**config.mk**
```make
export PLATFORM = ihp-sg13g2
export DESIGN_NAME = mbyte_add_seq
export DESIGN_NICKNAME = d
export VERILOG_FILES = /design/src/rtl/mbyte_add_seq.sv
export SDC_FILE = /design/constraint.sdc
export NUM_CORES = 1
export LEC_CHECK = 0
export BUFFER_PORTS_ARGS = -buffer_cell sg13g2_buf_2
export CAP_MARGIN = 20
export CORE_UTILIZATION = 30
export CTS_BUF_LIST = sg13g2_buf_8
export DETAILED_ROUTE_END_ITERATION = 16
export PLACE_DENSITY = 0.52
export SKIP_CTS_REPAIR_TIMING = 1
export SYNTH_ARGS = -nofsm -noshare
export SYNTH_HDL_FRONTEND = slang
export SYNTH_SLANG_ARGS = --single-unit
```
**constraint.sdc**
```tcl
create_clock -name clk -period 1.4 [get_ports clk]
set_clock_uncertainty 0.15 [all_clocks]
set_input_delay 0.42 -clock clk [delete_from_list [all_inputs] [get_ports clk]]
set_output_delay 0.42 -clock clk [all_outputs]
set_load 0.1 [all_outputs]
```
**src/rtl/mbyte_add_seq.sv**
```systemverilog
// Multi-byte add/subtract sequencer: feeds an external 8-bit adder one byte
// pair per clock, LSB first, chains its carry and returns the result on valid/ready.
//
// state | meaning
// IDLE  | ready for operands (in_ready=1)
// RUN   | one byte pair per cycle presented to the adder
// DONE  | result held until out_valid && out_ready
module mbyte_add_seq #(
  parameter int NBYTES = 4
) (
  input  logic                clk,
  input  logic                rst_n,
  input  logic                in_valid,
  output logic                in_ready,
  input  logic [8*NBYTES-1:0] a_in,
  input  logic [8*NBYTES-1:0] b_in,
  input  logic                cin,
  input  logic                sub,
  output logic [7:0]          add_x,
  output logic [7:0]          add_y,
  output logic                add_ci,
  input  logic [7:0]          add_s,
  input  logic                add_co,
  output logic                out_valid,
  input  logic                out_ready,
  output logic [8*NBYTES-1:0] sum_out,
  output logic                cout,
  output logic                ovf
);

  localparam int W  = 8 * NBYTES;
  localparam int IW = (NBYTES > 1) ? $clog2(NBYTES) : 1;
  localparam logic [IW-1:0] LAST = IW'(NBYTES - 1);

  typedef enum logic [1:0] {IDLE, RUN, DONE} state_t;

  state_t        state_q, state_d;
  logic [W-1:0]  a_q, a_d, b_q, b_d;
  logic [IW-1:0] idx_q, idx_d;
  logic [7:0]    x_q, x_d, y_q, y_d;
  logic          ci_q, ci_d;
  logic [W-1:0]  sum_q, sum_d;
  logic          cout_q, cout_d, ovf_q, ovf_d, oval_q, oval_d;
  logic [W-1:0]  b_eff;

  assign b_eff = sub ? ~b_in : b_in;

  // a_q/b_q hold the bytes not yet presented; x_q/y_q/ci_q are the registered
  // adder inputs, so ci_q doubles as the chained carry register.
  always_comb begin
    state_d = state_q;
    a_d     = a_q;
    b_d     = b_q;
    idx_d   = idx_q;
    x_d     = x_q;
    y_d     = y_q;
    ci_d    = ci_q;
    sum_d   = sum_q;
    cout_d  = cout_q;
    ovf_d   = ovf_q;
    oval_d  = oval_q;
    case (state_q)
      IDLE: begin
        if (in_valid) begin
          x_d     = a_in[7:0];
          y_d     = b_eff[7:0];
          a_d     = a_in >> 8;
          b_d     = b_eff >> 8;
          ci_d    = sub ? 1'b1 : cin;
          idx_d   = '0;
          state_d = RUN;
        end
      end
      RUN: begin
        sum_d[{idx_q, 3'b000} +: 8] = add_s;
        x_d   = a_q[7:0];
        y_d   = b_q[7:0];
        a_d   = a_q >> 8;
        b_d   = b_q >> 8;
        ci_d  = add_co;
        idx_d = idx_q + 1'b1;
        if (idx_q == LAST) begin
          x_d     = '0;
          y_d     = '0;
          ci_d    = 1'b0;
          idx_d   = '0;
          cout_d  = add_co;
          ovf_d   = (x_q[7] == y_q[7]) && (add_s[7] != x_q[7]);
          oval_d  = 1'b1;
          state_d = DONE;
        end
      end
      DONE: begin
        if (out_ready) begin
          oval_d  = 1'b0;
          state_d = IDLE;
        end
      end
      default: state_d = IDLE;
    endcase
  end

  always_ff @(posedge clk or negedge rst_n) begin
    if (!rst_n) begin
      state_q <= IDLE;
      a_q     <= '0;
      b_q     <= '0;
      idx_q   <= '0;
      x_q     <= '0;
      y_q     <= '0;
      ci_q    <= 1'b0;
      sum_q   <= '0;
      cout_q  <= 1'b0;
      ovf_q   <= 1'b0;
      oval_q  <= 1'b0;
    end else begin
      state_q <= state_d;
      a_q     <= a_d;
      b_q     <= b_d;
      idx_q   <= idx_d;
      x_q     <= x_d;
      y_q     <= y_d;
      ci_q    <= ci_d;
      sum_q   <= sum_d;
      cout_q  <= cout_d;
      ovf_q   <= ovf_d;
      oval_q  <= oval_d;
    end
  end

  assign in_ready  = (state_q == IDLE);
  assign add_x     = x_q;
  assign add_y     = y_q;
  assign add_ci    = ci_q;
  assign out_valid = oval_q;
  assign sum_out   = sum_q;
  assign cout      = cout_q;
  assign ovf       = ovf_q;

endmodule

```
**ihp-sg13g2_excerpts/config.mk**
```make
# Some lines of ihp-sg13g2/config.mk
# The design's config.mk overrides what is set with ?=.
export DONT_USE_CELLS += \
sg13g2_lgcp_1 \
sg13g2_sighold \
sg13g2_slgcp_1 \
sg13g2_dfrbp_2
export IO_PLACER_V ?= Metal2
export IO_PLACER_H ?= Metal3
export CORE_MARGIN ?= 17.5
export PLACE_DENSITY ?= 0.65
export MIN_ROUTING_LAYER    ?= Metal2
export MAX_ROUTING_LAYER    ?= Metal5
```
**ihp-sg13g2_excerpts/tech.lef**
```lef
# Some lines of ihp-sg13g2/lef/sg13g2_tech.lef
LAYER Metal1
  TYPE ROUTING ;
  DIRECTION HORIZONTAL ;
  PITCH 0.42 ;
  WIDTH 0.16 ;
END Metal1
LAYER Metal2
  TYPE ROUTING ;
  DIRECTION VERTICAL ;
  PITCH 0.48 ;
  WIDTH 0.20 ;
END Metal2
LAYER Metal3
  TYPE ROUTING ;
  DIRECTION HORIZONTAL ;
  PITCH 0.42 ;
  WIDTH 0.20 ;
END Metal3
LAYER Metal4
  TYPE ROUTING ;
  DIRECTION VERTICAL ;
  PITCH 0.48 ;
  WIDTH 0.20 ;
END Metal4
LAYER Metal5
  TYPE ROUTING ;
  DIRECTION HORIZONTAL ;
  PITCH 0.42 ;
  WIDTH 0.20 ;
END Metal5
# Some lines of ihp-sg13g2/lef/sg13g2_stdcell.lef
SITE CoreSite
  CLASS CORE ;
  SIZE 0.48 BY 3.78 ;
END CoreSite
```
**ihp-sg13g2_excerpts/setRC.tcl**
```tcl
# Some lines of ihp-sg13g2/setRC.tcl
# kohm/um and pF/um, for estimates until the routed wires are extracted.
set_layer_rc -layer Metal2 -resistance 2.53519E-03 -capacitance 1.69121E-04
set_layer_rc -layer Metal3 -resistance 1.54329E-03 -capacitance 1.82832E-04
set_layer_rc -layer Metal4 -resistance 6.31424E-04 -capacitance 1.66454E-04
set_layer_rc -layer Metal5 -resistance 6.84051E-04 -capacitance 8.57431E-05
set_wire_rc -signal -resistance 2.07259E-03 -capacitance 1.73072E-04
set_wire_rc -clock -resistance 2.48603E-03 -capacitance 1.44812E-04
```
**ihp-sg13g2_excerpts/cells.lib**
```liberty
/* Excerpt of the cell library that the flow read, with its values unchanged. Cells: for some kinds
   of gate, the type with the most instances after synthesis of the first run. It also covers part
   of the worst setup path after synthesis of the first run. Some of that path's arcs have their
   delay table, with only the index points near the path's slews and loads. Where several tables fit
   an arc's edges, the slowest sets its delay; tables that set no delay on this path are left out.
   Further tables are examples, with their first few index points only. Other cells, attributes and
   tables are omitted. */
/* ihp-sg13g2/lib/sg13g2_stdcell_typ_1p20V_25C.lib */
library (sg13g2_stdcell_typ_1p20V_25C) {
  delay_model : table_lookup;
  capacitive_load_unit (1,pf);
  leakage_power_unit : "1pW";
  time_unit : "1ns";
  voltage_unit : "1V";
  nom_temperature : 25;
  nom_voltage : 1.2;
  operating_conditions (sg13g2_stdcell_typ_1p20V_25C) {
    process : 1;
    temperature : 25;
    voltage : 1.2;
  }
  power_lut_template (POWER_7x7ds1) {
    variable_1 : input_transition_time;
    variable_2 : total_output_net_capacitance;
  }
  lu_table_template (TIMING_DELAY_7x7ds1) {
    variable_1 : input_net_transition;
    variable_2 : total_output_net_capacitance;
  }
  power_lut_template (passive_POWER_7x1ds1) {
    variable_1 : input_transition_time;
  }
  cell (sg13g2_a22oi_1) {
    area : 10.8486;
    cell_leakage_power : 138.865;
    pin (Y) {
      direction : "output";
      function : "!((A1*A2)+(B1*B2))";
      max_capacitance : 0.3;
      timing () {
        related_pin : "B1";
        timing_sense : negative_unate;
        timing_type : combinational;
        when : "(A1 * !A2)";
        cell_fall (TIMING_DELAY_7x7ds1) {
          index_1 ("0.0966, 0.174");
          index_2 ("0.001, 0.0234, 0.039");
          values ( \
            "0.0650739, 0.169775, 0.234439", \
            "0.0807496, 0.201356, 0.269038" \
          );
        }
      }
    }
    pin (A1) {
      direction : "input";
      capacitance : 0.00310361;
    }
    pin (A2) {
      direction : "input";
      capacitance : 0.00309569;
    }
    pin (B1) {
      direction : "input";
      capacitance : 0.00303787;
    }
    pin (B2) {
      direction : "input";
      capacitance : 0.00301539;
    }
  }
  cell (sg13g2_and2_1) {
    area : 9.072;
    pin (X) {
      direction : "output";
      function : "(A*B)";
      max_capacitance : 0.3;
      timing () {
        related_pin : "B";
        timing_sense : positive_unate;
        timing_type : combinational;
        cell_rise (TIMING_DELAY_7x7ds1) {
          index_1 ("0.3294, 0.6408, 1.263, 2.5074");
          index_2 ("0.001, 0.0234");
          values ( \
            "0.153264, 0.226618", \
            "0.194895, 0.275986", \
            "0.249501, 0.343695", \
            "0.321032, 0.436225" \
          );
        }
      }
    }
    pin (A) {
      direction : "input";
      capacitance : 0.00254256;
    }
    pin (B) {
      direction : "input";
      capacitance : 0.00253612;
    }
  }
  cell (sg13g2_buf_1) {
    area : 7.2576;
    pin (X) {
      direction : "output";
      function : "A";
      max_capacitance : 0.3;
      timing () {
        related_pin : "A";
        timing_sense : positive_unate;
        timing_type : combinational;
        cell_rise (TIMING_DELAY_7x7ds1) {
          index_1 ("0.0186, 0.0966, 0.174");
          index_2 ("0.001, 0.0234, 0.039");
          values ( \
            "0.0497009, 0.115315, 0.158891", \
            "0.0829743, 0.149228, 0.192875", \
            "0.103788, 0.170779, 0.214343" \
          );
        }
      }
    }
    pin (A) {
      direction : "input";
      capacitance : 0.00226339;
    }
  }
  cell (sg13g2_dfrbpq_1) {
    area : 48.9888;
    cell_leakage_power : 510.516;
    pin (Q) {
      direction : "output";
      function : "IQ";
      max_capacitance : 0.3;
      timing () {
        related_pin : "CLK";
        timing_sense : non_unate;
        timing_type : rising_edge;
        cell_fall (TIMING_DELAY_7x7ds1) {
          index_1 ("0.0186, 0.0966");
          index_2 ("0.0234, 0.039, 0.0648");
          values ( \
            "0.209118, 0.243731, 0.300859", \
            "0.246853, 0.281603, 0.338701" \
          );
        }
      }
    }
    pin (CLK) {
      direction : "input";
      capacitance : 0.00276968;
      internal_power () {
        rise_power (passive_POWER_7x1ds1) {
          index_1 ("0.0186, 0.0966, 0.174");
          values ( \
            "0.0110468, 0.0106605, 0.0106869" \
          );
        }
      }
    }
    pin (D) {
      direction : "input";
      capacitance : 0.00141962;
    }
    pin (RESET_B) {
      direction : "input";
      capacitance : 0.00508666;
    }
    ff (IQ,IQN) {
      clear : "RESET_B'";
      clocked_on : "CLK";
      next_state : "D";
    }
  }
  cell (sg13g2_mux2_1) {
    area : 18.144;
    cell_leakage_power : 246.339;
    pin (X) {
      direction : "output";
      function : "(!S*A0)+(S*A1)";
      max_capacitance : 0.3;
      internal_power () {
        related_pin : "S";
        rise_power (POWER_7x7ds1) {
          index_1 ("0.0186, 0.0966");
          index_2 ("0.001, 0.0234, 0.039");
          values ( \
            "0.00907677, 0.00945737, 0.00948487", \
            "0.00898543, 0.00934673, 0.00940513" \
          );
        }
      }
    }
    pin (A0) {
      direction : "input";
      capacitance : 0.00278055;
    }
    pin (A1) {
      direction : "input";
      capacitance : 0.00288461;
    }
    pin (S) {
      direction : "input";
      capacitance : 0.00505031;
    }
  }
  cell (sg13g2_o21ai_1) {
    area : 9.072;
    pin (Y) {
      direction : "output";
      function : "!((A1+A2)*B1)";
      max_capacitance : 0.3;
      timing () {
        related_pin : "B1";
        timing_sense : negative_unate;
        timing_type : combinational;
        when : "(!A1 * A2)";
        cell_rise (TIMING_DELAY_7x7ds1) {
          index_1 ("0.0186, 0.0966");
          index_2 ("0.001, 0.0234");
          values ( \
            "0.0262113, 0.103863", \
            "0.049992, 0.147256" \
          );
        }
      }
    }
    pin (A1) {
      direction : "input";
      capacitance : 0.00337155;
    }
    pin (A2) {
      direction : "input";
      capacitance : 0.0033406;
    }
    pin (B1) {
      direction : "input";
      capacitance : 0.00320963;
    }
  }
}
```
-- Yosys cells after proc, flatten, opt, wreduce, memory -nomap -nowiden
Index checks and enable logic that the tools add are counted.
- register bits: 120
- output and inout bits: 53
- logic and storage cells: 58
- bitwise gates (word level): 1
- shift-type cells: 2
- reduce and logical (&&, ||, !) cells: 8
- muxes and demuxes: 26
- eq/ne operators: 8
- add/sub/neg operators: 2
- operators by type and width (operator ; number):
    32-bit one-hot mux with 2 select lines ; 2
    32-bit 2-to-1 mux ; 3
    32-bit bitwise mux ; 1
    8-bit 2-to-1 mux ; 4
    32-bit NOT ; 1
    8-bit one-hot mux with 2 select lines ; 2
    8-bit by 7-bit variable shift with 32-bit output (first input constant) ; 1
    8-bit by 7-bit variable part select with 32-bit output ; 1
    2-bit 2-to-1 mux ; 5
    5-bit negation with 7-bit output ; 1
    2-bit inequality test (second input constant) ; 3
    2-bit one-hot mux with 3 select lines ; 1
    3-bit AND reduction ; 2
    1-bit 2-to-1 mux ; 5
    2-bit == test (second input constant) ; 2
    1-bit one-hot mux with 2 select lines ; 2
    2-bit one-hot mux with 2 select lines ; 1
    2-bit AND reduction ; 2
    2-bit nonzero test ; 2
    2-bit by 1-bit adder with 2-bit output (second input constant) ; 1
    2-bit by 1-bit == test with 1-bit output (second input constant) ; 1
    2-bit zero test ; 1
    1-bit == test ; 1
    1-bit logical AND ; 1
    1-bit inequality test ; 1

-- Depth between registers and ports, before layout
Gate-level depths: netlist of the first run.
- word-level depth: 4
- gate-level depth with buffers: 6
- depth with buffers taken out: 4

-- Worst setup path after synthesis of the first run
No wires, ideal clock.
- path kind: reg-to-reg
- from: register state_q[0]
- to: register b_q[10]
- path buffers: 2
- arrival: 1.447 ns
- slack: -0.327 ns
- clock period less this slack: 1.727 ns
- cell stages (with the launch flop): 7
- setup time: 0.130 ns
- cells stage by stage: dfrbpq_1 > nor2_1 > and2_1 > buf_1 > buf_1 > a22oi_1 > o21ai_1
- word-level cells in the longest chain between the ends: 3
- elaborated cells between the ends (all ways): 6
- RTL lines (element ; RTL line ; RTL):
    start, declared ; 37 ; state_t state_q, state_d;
    start signal, assigned ; 117 ; state_q <= state_d;
    2-bit zero test (*) ; -- ;
    via in_ready ; 14 ; output logic in_ready,
    2-bit inequality test (no line) or 2-bit nonzero test (tied branches) ; -- ;
    2-bit AND reduction (no line) ; -- ;
    end signal, assigned ; 107 ; b_q <= '0;
    end signal, assigned ; 119 ; b_q <= b_d;
    end, declared ; 38 ; logic [W-1:0] a_q, a_d, b_q, b_d;
The timed path passes the listed nets; every way through them passes the cells marked *.
A chain may end at the register's enable or synchronous reset.

-- Worst setup path in the final report of the first run
- from: register state_q[0]
- to: output port in_ready
- word-level cells in the longest chain between the ends: 1
- RTL lines (element ; RTL line ; RTL):
    2-bit zero test ; 131 ; assign in_ready = (state_q == IDLE);
    end, declared ; 14 ;
No other way between the ends.

-- The excerpt's cells in the synthesized netlist of the first run
- instances and area (library cell ; number ; total area (µm²)):
    dfrbpq_1 ; 104 ; 5094.8
    a22oi_1 ; 50 ; 542.4
    mux2_1 ; 49 ; 889.1
    o21ai_1 ; 35 ; 317.5
    buf_1 ; 15 ; 108.9
    and2_1 ; 11 ; 99.8
    types not in the excerpt (18) ; 141 ; 1322.7
    all cells ; 405 ; 8375.2

-- Cell delays on the worst setup path before layout of the first run
No wires, ideal clock.
- path kind: reg-to-reg
- clock arrival at the launching flip-flop: 0.0000 ns
- arcs (library cell ; timing arc ; transitions ; input slew (ns) ; load capacitance (pF) ; cell delay (ns) ; arrival at the output (ns)):
    dfrbpq_1 ; CLK to Q ; rise to fall ; 0.0000 ; 0.0250 ; 0.2038 ; 0.2038
    nor2_1 ; B to Y ; fall to rise ; 0.0836 ; 0.1057 ; 0.6714 ; 0.8752
    and2_1 ; B to X ; rise to rise ; 0.8679 ; 0.0023 ; 0.2198 ; 1.0950
    buf_1 ; A to X ; rise to rise ; 0.0455 ; 0.0072 ; 0.0795 ; 1.1745
    buf_1 ; A to X ; rise to rise ; 0.0405 ; 0.0318 ; 0.1482 ; 1.3226
    a22oi_1 ; B1 to Y ; rise to fall ; 0.1374 ; 0.0031 ; 0.0840 ; 1.4067
    o21ai_1 ; B1 to Y ; fall to rise ; 0.0590 ; 0.0014 ; 0.0401 ; 1.4468
- arrival: 1.4468 ns
- data required time: 1.1199 ns
- slack: -0.3269 ns

==> impl_metrics.tcl, run 1 <==
set metrics [dict create \
    rows 43 \
    synthesized_netlist_net_count 484 \
    placeableCoreArea_sq_um 27100 \
    numCtsBuffers 17 \
    grt.total_usage_pct 5.88 \
    max_freq_mhz 748 \
    critical_path.cell_chain "buf_2, nor2_2, buf_8" \
    number_of_antenna_violations_at_the_first_check_in_global_routing 0 \
    violations "max-fanout violations" \
    critPathArrivalTime_ns 0.77 \
    setup_slack_ns 0.0636 \
    critical_path_class "register to output pin" \
    cp-start-kind "register" \
    place.port_buffers 131 \
    finalMaxSlewViolations 0 \
    largest_net_degree_at_the_start_of_global_routing 17 \
    drtAntennaViolNets 0 \
    overall_overflow_remaining_after_global_route 0 \
    clock-root-buffer "sg13g2_buf_8" \
    static-leakage-power_nw 1100 \
    grt_pass1_wl_mm 26.7 \
    start_util_pct 30.9 \
    drtPass1Iterations 4 \
    cts_clk_pin_slew_worst_paths_ns 0.04 \
    chipWidth_microns 202 \
    min_period_over_period_pct 95.5 \
    dpl-instance-area_sq_um 9960 \
    hpwl_mm 14.5 \
    p_sw_w 0.00524 \
    critPathMaxFanout 5 \
    syn_area_sq_um 8380 \
    power.sequential.fraction_pct 45.9 \
    setup_violations 0 \
    drc 0 \
    ctsHtreeMaxLevel 4 \
    power.combinational.fraction_pct 42.3 \
    period_minus_slack_ns 1.34 \
    synth.distinct_cells 24 \
    layout.nets 673 \
    place.detailed.instances 572 \
    fin_area_sq_um 10400 \
    synth_seq_cells 104 \
    route.metal3.wl_mm 8.40 \
    fraction_of_final_layout_cells_with_drive_strength_greater_than_1_pct 30.0 \
    pins_over_their_fanout_limit 1 \
    maxSlewHeadroom_pct 87.7 \
    pwr_density_cell_nw_per_um2 1330 \
    cts_tree "built" \
    most-common-layout-cells "sg13g2_buf_2 (144), sg13g2_dfrbpq_1 (103), sg13g2_a22oi_1 (50), sg13g2_mux2_1 (49), sg13g2_inv_1 (45)" \
    finalWeightedCongestion 0.536 \
    worstPathBufferInverterCount 2 \
    detail_route.wirelength_mm 17.9 \
    via_per_inst 5.76 \
    timing.critical_path.slowest_cell_delay_ns 0.20 \
    critical-path-slowest-cell "sg13g2_dfrbpq_2" \
    detail_route.wl_per_cell_microns 29.8 \
    die-height_microns 202 \
    num_antenna_cells 0 \
    tapCellCount 0 \
    fp.dieArea_sq_um 40800 \
    layout_commonest_cell "sg13g2_buf_2" \
    min_path_type "register to register" \
    hold_viol_final 0 \
    net_switching_share_of_the_total_power_pct 37.7 \
    wl_metal2_mm 9.36 \
    stdcell_count 600 \
    dr_wl_metal4_microns 89 \
    cap_violations 0 \
    power.internal_w 0.00865 \
    postSynth.topFlopCell "sg13g2_dfrbpq_1" \
    postSynthCellCount 405 \
    cts_buffer_depth 2 \
    drt_iter0_drc 156 \
    cpLargestDelayFamily "buffers and inverters" \
    run_status "finished, violations left" \
    worst-endpoint-required_ns 0.83 \
    end_kind "output pin" \
    io_pins 132 \
    num_vias 3453 \
    syn_area_per_cell_sq_um 20.7 \
    clkSinkCount 104 \
    yosys_warnings 1 \
    dp_slack_ns 0.0145 \
    irDropWorstVdd_mv 6.68 \
    max_slew.worst_pin.slew_ns 0.310 \
    vias_in_the_first_global_route 3797 \
    worst_skew_pair.late_latency_ns 0.24 \
    rsz0062_at_grt "false" \
    layout-area-overhead-vs-synth_pct 24.7 \
    clkPwrFrac_pct 11.7 \
    ys_seq_area_share_pct 60.8 \
]
metal layers:
metal / share of wire (%) / global-route usage (%) / vias to the layer above
Metal5: 0 / 0 / -
Metal4: 0.50 / 0 / 0
Metal3: 47 / 9.97 / 28
Metal2: 52 / 13.9 / 1560
Metal1: - / - / 1865
logic make-up (layout without fill, tap and decap cells):
group / after synthesis / after routing / synth area share [%]
DFF: 104 / 104 / 60.8
xor gates and xnor gates: 32 / 32 / 5.55
AOI/OAI and AO/OA: 107 / 107 / 12.8
muxes: 49 / 49 / 10.6
and+or+nand+nor: 49 / 49 / 4.96
buffers and inverters: 64 / 259 / 5.24
path summary, 6_finish.rpt:
| check | startpoint | endpoint | slack, ns | cells after the start |
|---|---|---|---|---|
| setup reg to reg | state_q[0] | b_q[1] | 0.11 | 7 |
| hold reg to reg | a_q[10] | a_q[10] | 0.13 | 2 |
| min in group asynchronous | rst_n | b_q[13] | 0.35 | 2 |
| setup / recovery | state_q[0] | in_ready | 0.06 | 3 |
| max in group asynchronous | rst_n | sum_out[19] | 0.48 | 3 |
| hold / removal | a_q[10] | a_q[10] | 0.13 | 2 |
layout make-up:
class                      count  area (sq um)
sequential                   104          5100
clock inverter                 8          43.5
clock buffer                  17           401
inverter                      37           201
fill                        1689         16600
timing repair buffer         197          1860
multi-input combinational    237          2850
synth_stat cells, types with 5 or more instances:
cell / instances / area, sq um
sg13g2_dfrbpq_1: 104 / 5090
sg13g2_a22oi_1: 50 / 542
sg13g2_mux2_1: 49 / 889
sg13g2_inv_1: 37 / 201
sg13g2_o21ai_1: 35 / 318
sg13g2_xor2_1: 22 / 319
sg13g2_a21oi_1: 19 / 172
sg13g2_buf_1: 15 / 109
sg13g2_nor2_1: 14 / 102
sg13g2_and2_1: 11 / 99.8
sg13g2_nand2_1: 11 / 79.8
sg13g2_buf_2: 10 / 90.7
sg13g2_xnor2_1: 10 / 145
sg13g2_nand2b_1: 5 / 45.4
power by group through the flow:
stage	Clock (W)	Combinational, W	Sequential [W]
after floorplan	0	0.00204	0.00875
after global placement	0	0.00583	0.00642
after detailed placement	0	0.00587	0.00645
after CTS	0.00167	0.00589	0.00641
after global routing	0.00178	0.00625	0.00649
final	0.00163	0.00588	0.00639
worst min-delay path, stage by stage, from the launching register on:
cell             delay [ns]
sg13g2_dfrbpq_1        0.18
sg13g2_nand2_1         0.04
sg13g2_o21ai_1         0.04
through the flow:
step	power, W	hold WS (ns)	utilization [%]	TNS (ns)
floorplan	0.0108	0.112	-	0
global placement	0.0123	0.123	36.8	0
detailed placement	0.0123	0.127	36.8	0
CTS	0.0140	0.136	38.4	-0.104
global route	0.0145	0.143	38.6	0
finish	0.0139	0.132	38.6	0
sequential cells by signal, indices dropped and copies added, names as in the netlist:
register / flops
sum_out: 32
a_q: 24
b_q: 24
add_x: 8
add_y: 8
idx_q: 2
state_q: 2
add_ci: 1
cout: 1
out_valid: 1
ovf: 1
(Power assumes the default switching activity.)
==> run 2: changes to the inputs <==
--- a/config.mk
+++ b/config.mk
@@ -5,7 +5,7 @@
 export SDC_FILE = /design/constraint.sdc
 export NUM_CORES = 1
 export LEC_CHECK = 0
-export BUFFER_PORTS_ARGS = -buffer_cell sg13g2_buf_2
+export BUFFER_PORTS_ARGS = -buffer_cell sg13g2_buf_4
 export CAP_MARGIN = 20
 export CORE_UTILIZATION = 30
 export CTS_BUF_LIST = sg13g2_buf_8
==> run 2 against run 1 <==
Compared with the run above: via count shrank 1.1%; register-to-register slack is essentially flat; the flow still finishes with violations (max-fanout violations); hold slack worse by 0.00081 ns; global-route usage up 0.14 points; sequential share of layout area shrank 2.9 points; critical path type unchanged; critical path depth shrank 1; final cell count shrank 0.83%; highest routed layer unchanged.
==> impl_metrics.tcl, run 2 (synthesis results as in run 1) <==
set metrics [dict create \
    cts_buffer_depth 2 \
    critPathArrivalTime_ns 0.74 \
    seq_area_sq_um 5100 \
    detail_route.wl_per_cell_microns 30.1 \
    stdcell_count 595 \
    max_freq_mhz 764 \
    tapCellCount 0 \
    num_vias 3414 \
    layout-area-overhead-vs-synth_pct 32.6 \
    io_pins 132 \
    max_slew.worst_pin.slew_ns 0.288 \
    cts_clk_pin_slew_worst_paths_ns 0.03 \
    multi_input_comb_area_sq_um 2850 \
    fp.dieArea_sq_um 40800 \
    maxSlewHeadroom_pct 88.5 \
    static-leakage-power_nw 1080 \
    dp_slack_ns 0.0627 \
    critical_path.cell_chain "nor2_2, buf_8" \
    vias_in_the_first_global_route 3848 \
    rows 43 \
    pins_over_their_fanout_limit 1 \
    critical_path_class "register to output pin" \
    most-common-layout-cells "sg13g2_buf_4 (132), sg13g2_dfrbpq_1 (103), sg13g2_a22oi_1 (50), sg13g2_mux2_1 (49), sg13g2_inv_1 (45)" \
    worst_hold_path.num_cells 2 \
    start_util_pct 30.9 \
    finalCoreUtilization_pct 41.0 \
    worst_skew_pair.late_latency_ns 0.23 \
    placeableCoreArea_sq_um 27100 \
    irDropWorstVdd_mv 12.2 \
    via_per_inst 5.74 \
    min_period_over_period_pct 93.5 \
    layout.nets 668 \
    worstPathBufferInverterCount 1 \
    detail_route.wirelength_mm 17.9 \
    finalMaxSlewViolations 0 \
    critical_path_depth 2 \
    final.setup.tns_ns 0 \
    largest_net_degree_at_the_start_of_global_routing 17 \
    rrSetupSlack_ns 0.11 \
    num_antenna_cells 0 \
    chipWidth_microns 202 \
    drtAntennaViolNets 0 \
    worst-r2r-cell-count 5 \
    overall_overflow_remaining_after_global_route 0 \
    hpwl_mm 14.6 \
    number_of_antenna_violations_at_the_first_check_in_global_routing 0 \
    largest_register_ffs 32 \
    drt_iter0_drc 137 \
    drtPass1Iterations 4 \
    num-fill-cells 1625 \
    end_kind "output pin" \
    capture_instance_of_the_worst_register_to_register_path "a_q[14]" \
    clkSinkCount 104 \
    drc 0 \
    worst-endpoint-required_ns 0.83 \
    min_path_type "register to register" \
    layout_commonest_cell "sg13g2_buf_4" \
    setup_slack_ns 0.0909 \
    period_minus_slack_ns 1.31 \
    ctsHtreeMaxLevel 4 \
    grt.total_usage_pct 6.01 \
    fraction_of_final_layout_cells_with_drive_strength_greater_than_1_pct 30.3 \
    timing.critical_path.slowest_cell_delay_ns 0.24 \
    violations "max-fanout violations" \
    setup_violations 0 \
    grt_pass1_wl_mm 27.3 \
    die-height_microns 202 \
    worstHoldEndpoint "a_q[12]" \
    min_from "a_q[12]" \
    place.detailed.instances 570 \
    finalWeightedCongestion 0.532 \
    critPathMaxFanout 7 \
    rsz0062_at_grt "false" \
    cp-start-kind "register" \
    cap_violations 0 \
    critical-path-slowest-cell "sg13g2_dfrbpq_1" \
    numCtsBuffers 17 \
    pwr_density_cell_nw_per_um2 1280 \
    place.port_buffers 131 \
    cpLargestDelayFamily "flip-flops" \
    run_status "finished, violations left" \
    cts_tree "built" \
    clock-root-buffer "sg13g2_buf_8" \
    hold_viol_final 0 \
    rr_startpoint "state_q[1]" \
]
[run 2: metal layers]
metal / wire length, microns / track usage (%) / part of all wire, %
Metal2: 9220 / 14.0 / 51
Metal3: 8580 / 10.4 / 48
Metal4: 136 / 0 / 0.76
Metal5: 0 / 0 / 0
[run 2: cell type report]
type	count	share of cell area [%]
timing repair buffer	192	22.6
clock buffer	17	3.61
inverter	37	1.81
sequential	104	45.9
clock inverter	8	0.392
multi-input combinational	237	25.6
[run 2: tightest hold or removal path, cell delays in order (launching register included)]
cell and delay [ns]:
sg13g2_dfrbpq_1 0.18, sg13g2_nand2_1 0.03, sg13g2_o21ai_1 0.04
[run 2: where the power goes]
| part | total [W] | switching, W | internal (W) |
|---|---|---|---|
| sequential | 0.00643 | 0.000521 | 0.00591 |
| clock | 0.00163 | 0.000722 | 0.000902 |
| combinational | 0.00618 | 0.00400 | 0.00218 |
[run 2: how the worst max path moves through the flow]
stage / start / end / slack, ns
after floorplan: state_q[0] / b_q[10] / 0.02
after detailed placement: in_valid / add_y[6] / 0.06
after global routing: state_q[1] / in_ready / 0.004
final: state_q[1] / in_ready / 0.09
after CTS: state_q[0] / in_ready / -0.006
after global placement: state_q[1] / sum_out[27] / 0.07
[run 2: stage by stage]
step	total power (W)	cell area, sq um	hold slack [ns]
floorplan	0.0108	8380	0.112
global placement	0.0127	10600	0.126
detailed placement	0.0127	10600	0.127
CTS	0.0144	11100	0.136
global route	0.0149	11100	0.151
finish	0.0142	11100	0.132
==> run 3: changes to the inputs <==
==> constraint.sdc (replaced) <==
create_clock -name clk -period 1.3 [get_ports clk]
set_clock_uncertainty 0.15 [all_clocks]
set_input_delay 0.39 -clock clk [delete_from_list [all_inputs] [get_ports clk]]
set_output_delay 0.39 -clock clk [all_outputs]
set_load 0.1 [all_outputs]
==> run 3 against run 2 <==
Compared with the run above: the flow still finishes with violations (max-fanout violations); global-route usage barely moved; final cell count rose by 0.67%; register-to-register slack barely moved; sequential share of layout area fell by 0.71 points; clock power rose by 9.8%; worst setup slack got worse by 0.054 ns; via count rose by 0.76%; sequential cell count did not move; critical path depth rose by 1; utilization rose by 0.66 points; largest power group unchanged.
==> impl_metrics.tcl, run 3 (synthesis results as in run 1) <==
set metrics [dict create \
    period_minus_slack_ns 1.26 \
    finalPower_w 0.0156 \
    timing.critical_path.slowest_cell_delay_ns 0.19 \
    critPathMaxFanout 7 \
    seq_area_sq_um 5100 \
    fraction_of_final_layout_cells_with_drive_strength_greater_than_1_pct 32.4 \
    num_antenna_cells 0 \
    place.detailed.instances 566 \
    path_common_cell "sg13g2_buf_8" \
    layout_commonest_cell "sg13g2_buf_4" \
    cts_clk_pin_slew_worst_paths_ns 0.03 \
    rows 43 \
    hpwl_mm 14.5 \
    largest_net_degree_at_the_start_of_global_routing 17 \
    min_period_over_period_pct 97.1 \
    num_vias 3440 \
    overall_overflow_remaining_after_global_route 0 \
    rsz0062_at_grt "true" \
    drc 0 \
    max_slew.worst_pin.slew_ns 0.297 \
    min_path_type "register to register" \
    finalMaxSlewViolations 0 \
    grt.total_usage_pct 6.05 \
    layout.nets 665 \
    groute.layer.metal2.usage_pct 14.2 \
    static-leakage-power_nw 1080 \
    cp-start-kind "register" \
    drtAntennaViolNets 0 \
    number_of_antenna_violations_at_the_first_check_in_global_routing 0 \
    critical_path_class "register to output pin" \
    setup_violations 0 \
    maxSlewHeadroom_pct 88.2 \
    fp.dieArea_sq_um 40800 \
    vias_in_the_first_global_route 3857 \
    irDropWorstVdd_mv 15.2 \
    chipWidth_microns 202 \
    tapCellCount 0 \
    end_kind "output pin" \
    critical_path.cell_chain "buf_8, nor2_2, buf_8" \
    numCtsBuffers 17 \
    layout-area-overhead-vs-synth_pct 34.7 \
    detail_route.wirelength_mm 18.1 \
    start_util_pct 30.9 \
    max_freq_mhz 792 \
    run_status "finished, violations left" \
    drtPass1Iterations 4 \
    pwr_density_cell_nw_per_um2 1380 \
    num-fill-cells 1619 \
    cts_buffer_depth 2 \
    via_per_inst 5.74 \
    worst-endpoint-required_ns 0.76 \
    clock-root-buffer "sg13g2_buf_8" \
    cap_violations 0 \
    detail_route.wl_per_cell_microns 30.2 \
    critPathArrivalTime_ns 0.72 \
    cts_tree "built" \
    worst_skew_pair.late_latency_ns 0.23 \
    violations "max-fanout violations" \
    fin_area_sq_um 11300 \
    global_route.peak_usage_layer "Metal2" \
    die-height_microns 202 \
    critical-path-slowest-cell "sg13g2_dfrbpq_2" \
    global_route.usage.metal4_pct 0.0866 \
    clkSinkCount 104 \
    multi_input_comb_area_sq_um 2850 \
    finalWeightedCongestion 0.530 \
    most-common-layout-cells "sg13g2_buf_4 (138), sg13g2_dfrbpq_1 (102), sg13g2_inv_1 (52), sg13g2_a22oi_1 (50), sg13g2_mux2_1 (49)" \
    io_pins 132 \
    dpl-instance-area_sq_um 10800 \
    metal3_usage_pct 10.4 \
    largest_register_ffs 32 \
    pins_over_their_fanout_limit 1 \
    hold_viol_final 0 \
    grt_pass1_wl_mm 27.6 \
    place.port_buffers 131 \
    placeableCoreArea_sq_um 27100 \
    stdcell_count 599 \
    ctsHtreeMaxLevel 4 \
    drt_iter0_drc 123 \
]
[run 3: path summary, 6_finish.rpt]
path / endpoint / startpoint / slack (ns) / cells after the start
min: a_q[13] / a_q[13] / 0.14 / 2
max: in_ready / state_q[0] / 0.04 / 3
max in group asynchronous: state_q[1] / rst_n / 0.42 / 3
min reg2reg: a_q[13] / a_q[13] / 0.14 / 2
max reg2reg: a_q[10] / state_q[1] / 0.11 / 6
min in group asynchronous: b_q[20] / rst_n / 0.25 / 1
[run 3: area by class of cell]
| cell class | count | share of cell area, % |
|---|---|---|
| multi-input combinational | 237 | 25.3 |
| inverter | 37 | 1.79 |
| clock inverter | 15 | 0.724 |
| timing repair buffer | 189 | 23.5 |
| sequential | 104 | 45.2 |
| clock buffer | 17 | 3.55 |
[run 3: report_power, final]
group	switching, W	internal (W)
logic	0.00437	0.00248
clock network	0.000803	0.000989
registers	0.000556	0.00637
[run 3: critical path, delay by kind of cell, from the launching register on]
| kind | cells | cell delay (ns) |
|---|---|---|
| buffers and inverters | 2 | 0.21 |
| DFF | 1 | 0.19 |
| and+or+nand+nor | 1 | 0.09 |
[run 3: through the flow]
| stage | util [%] | worst slack (ns) | hold WS (ns) | setup TNS [ns] |
|---|---|---|---|---|
| 2_1_floorplan | - | 0.00817 | 0.112 | 0 |
| 3_3_place_gp | 39.8 | 0.0673 | 0.123 | 0 |
| 3_5_place_dp | 39.8 | 0.0403 | 0.130 | 0 |
| 4_1_cts | 41.5 | -0.0879 | 0.139 | -0.0879 |
| 5_1_grt | 41.7 | -0.0194 | 0.135 | -0.0194 |
| 6_report | 41.7 | 0.0374 | 0.137 | 0 |
[run 3: metal layers]
layer,share of wire [%],routed length (microns)
Metal3,47,8570
Metal4,1.3,230
Metal2,51,9280
Metal5,0,0
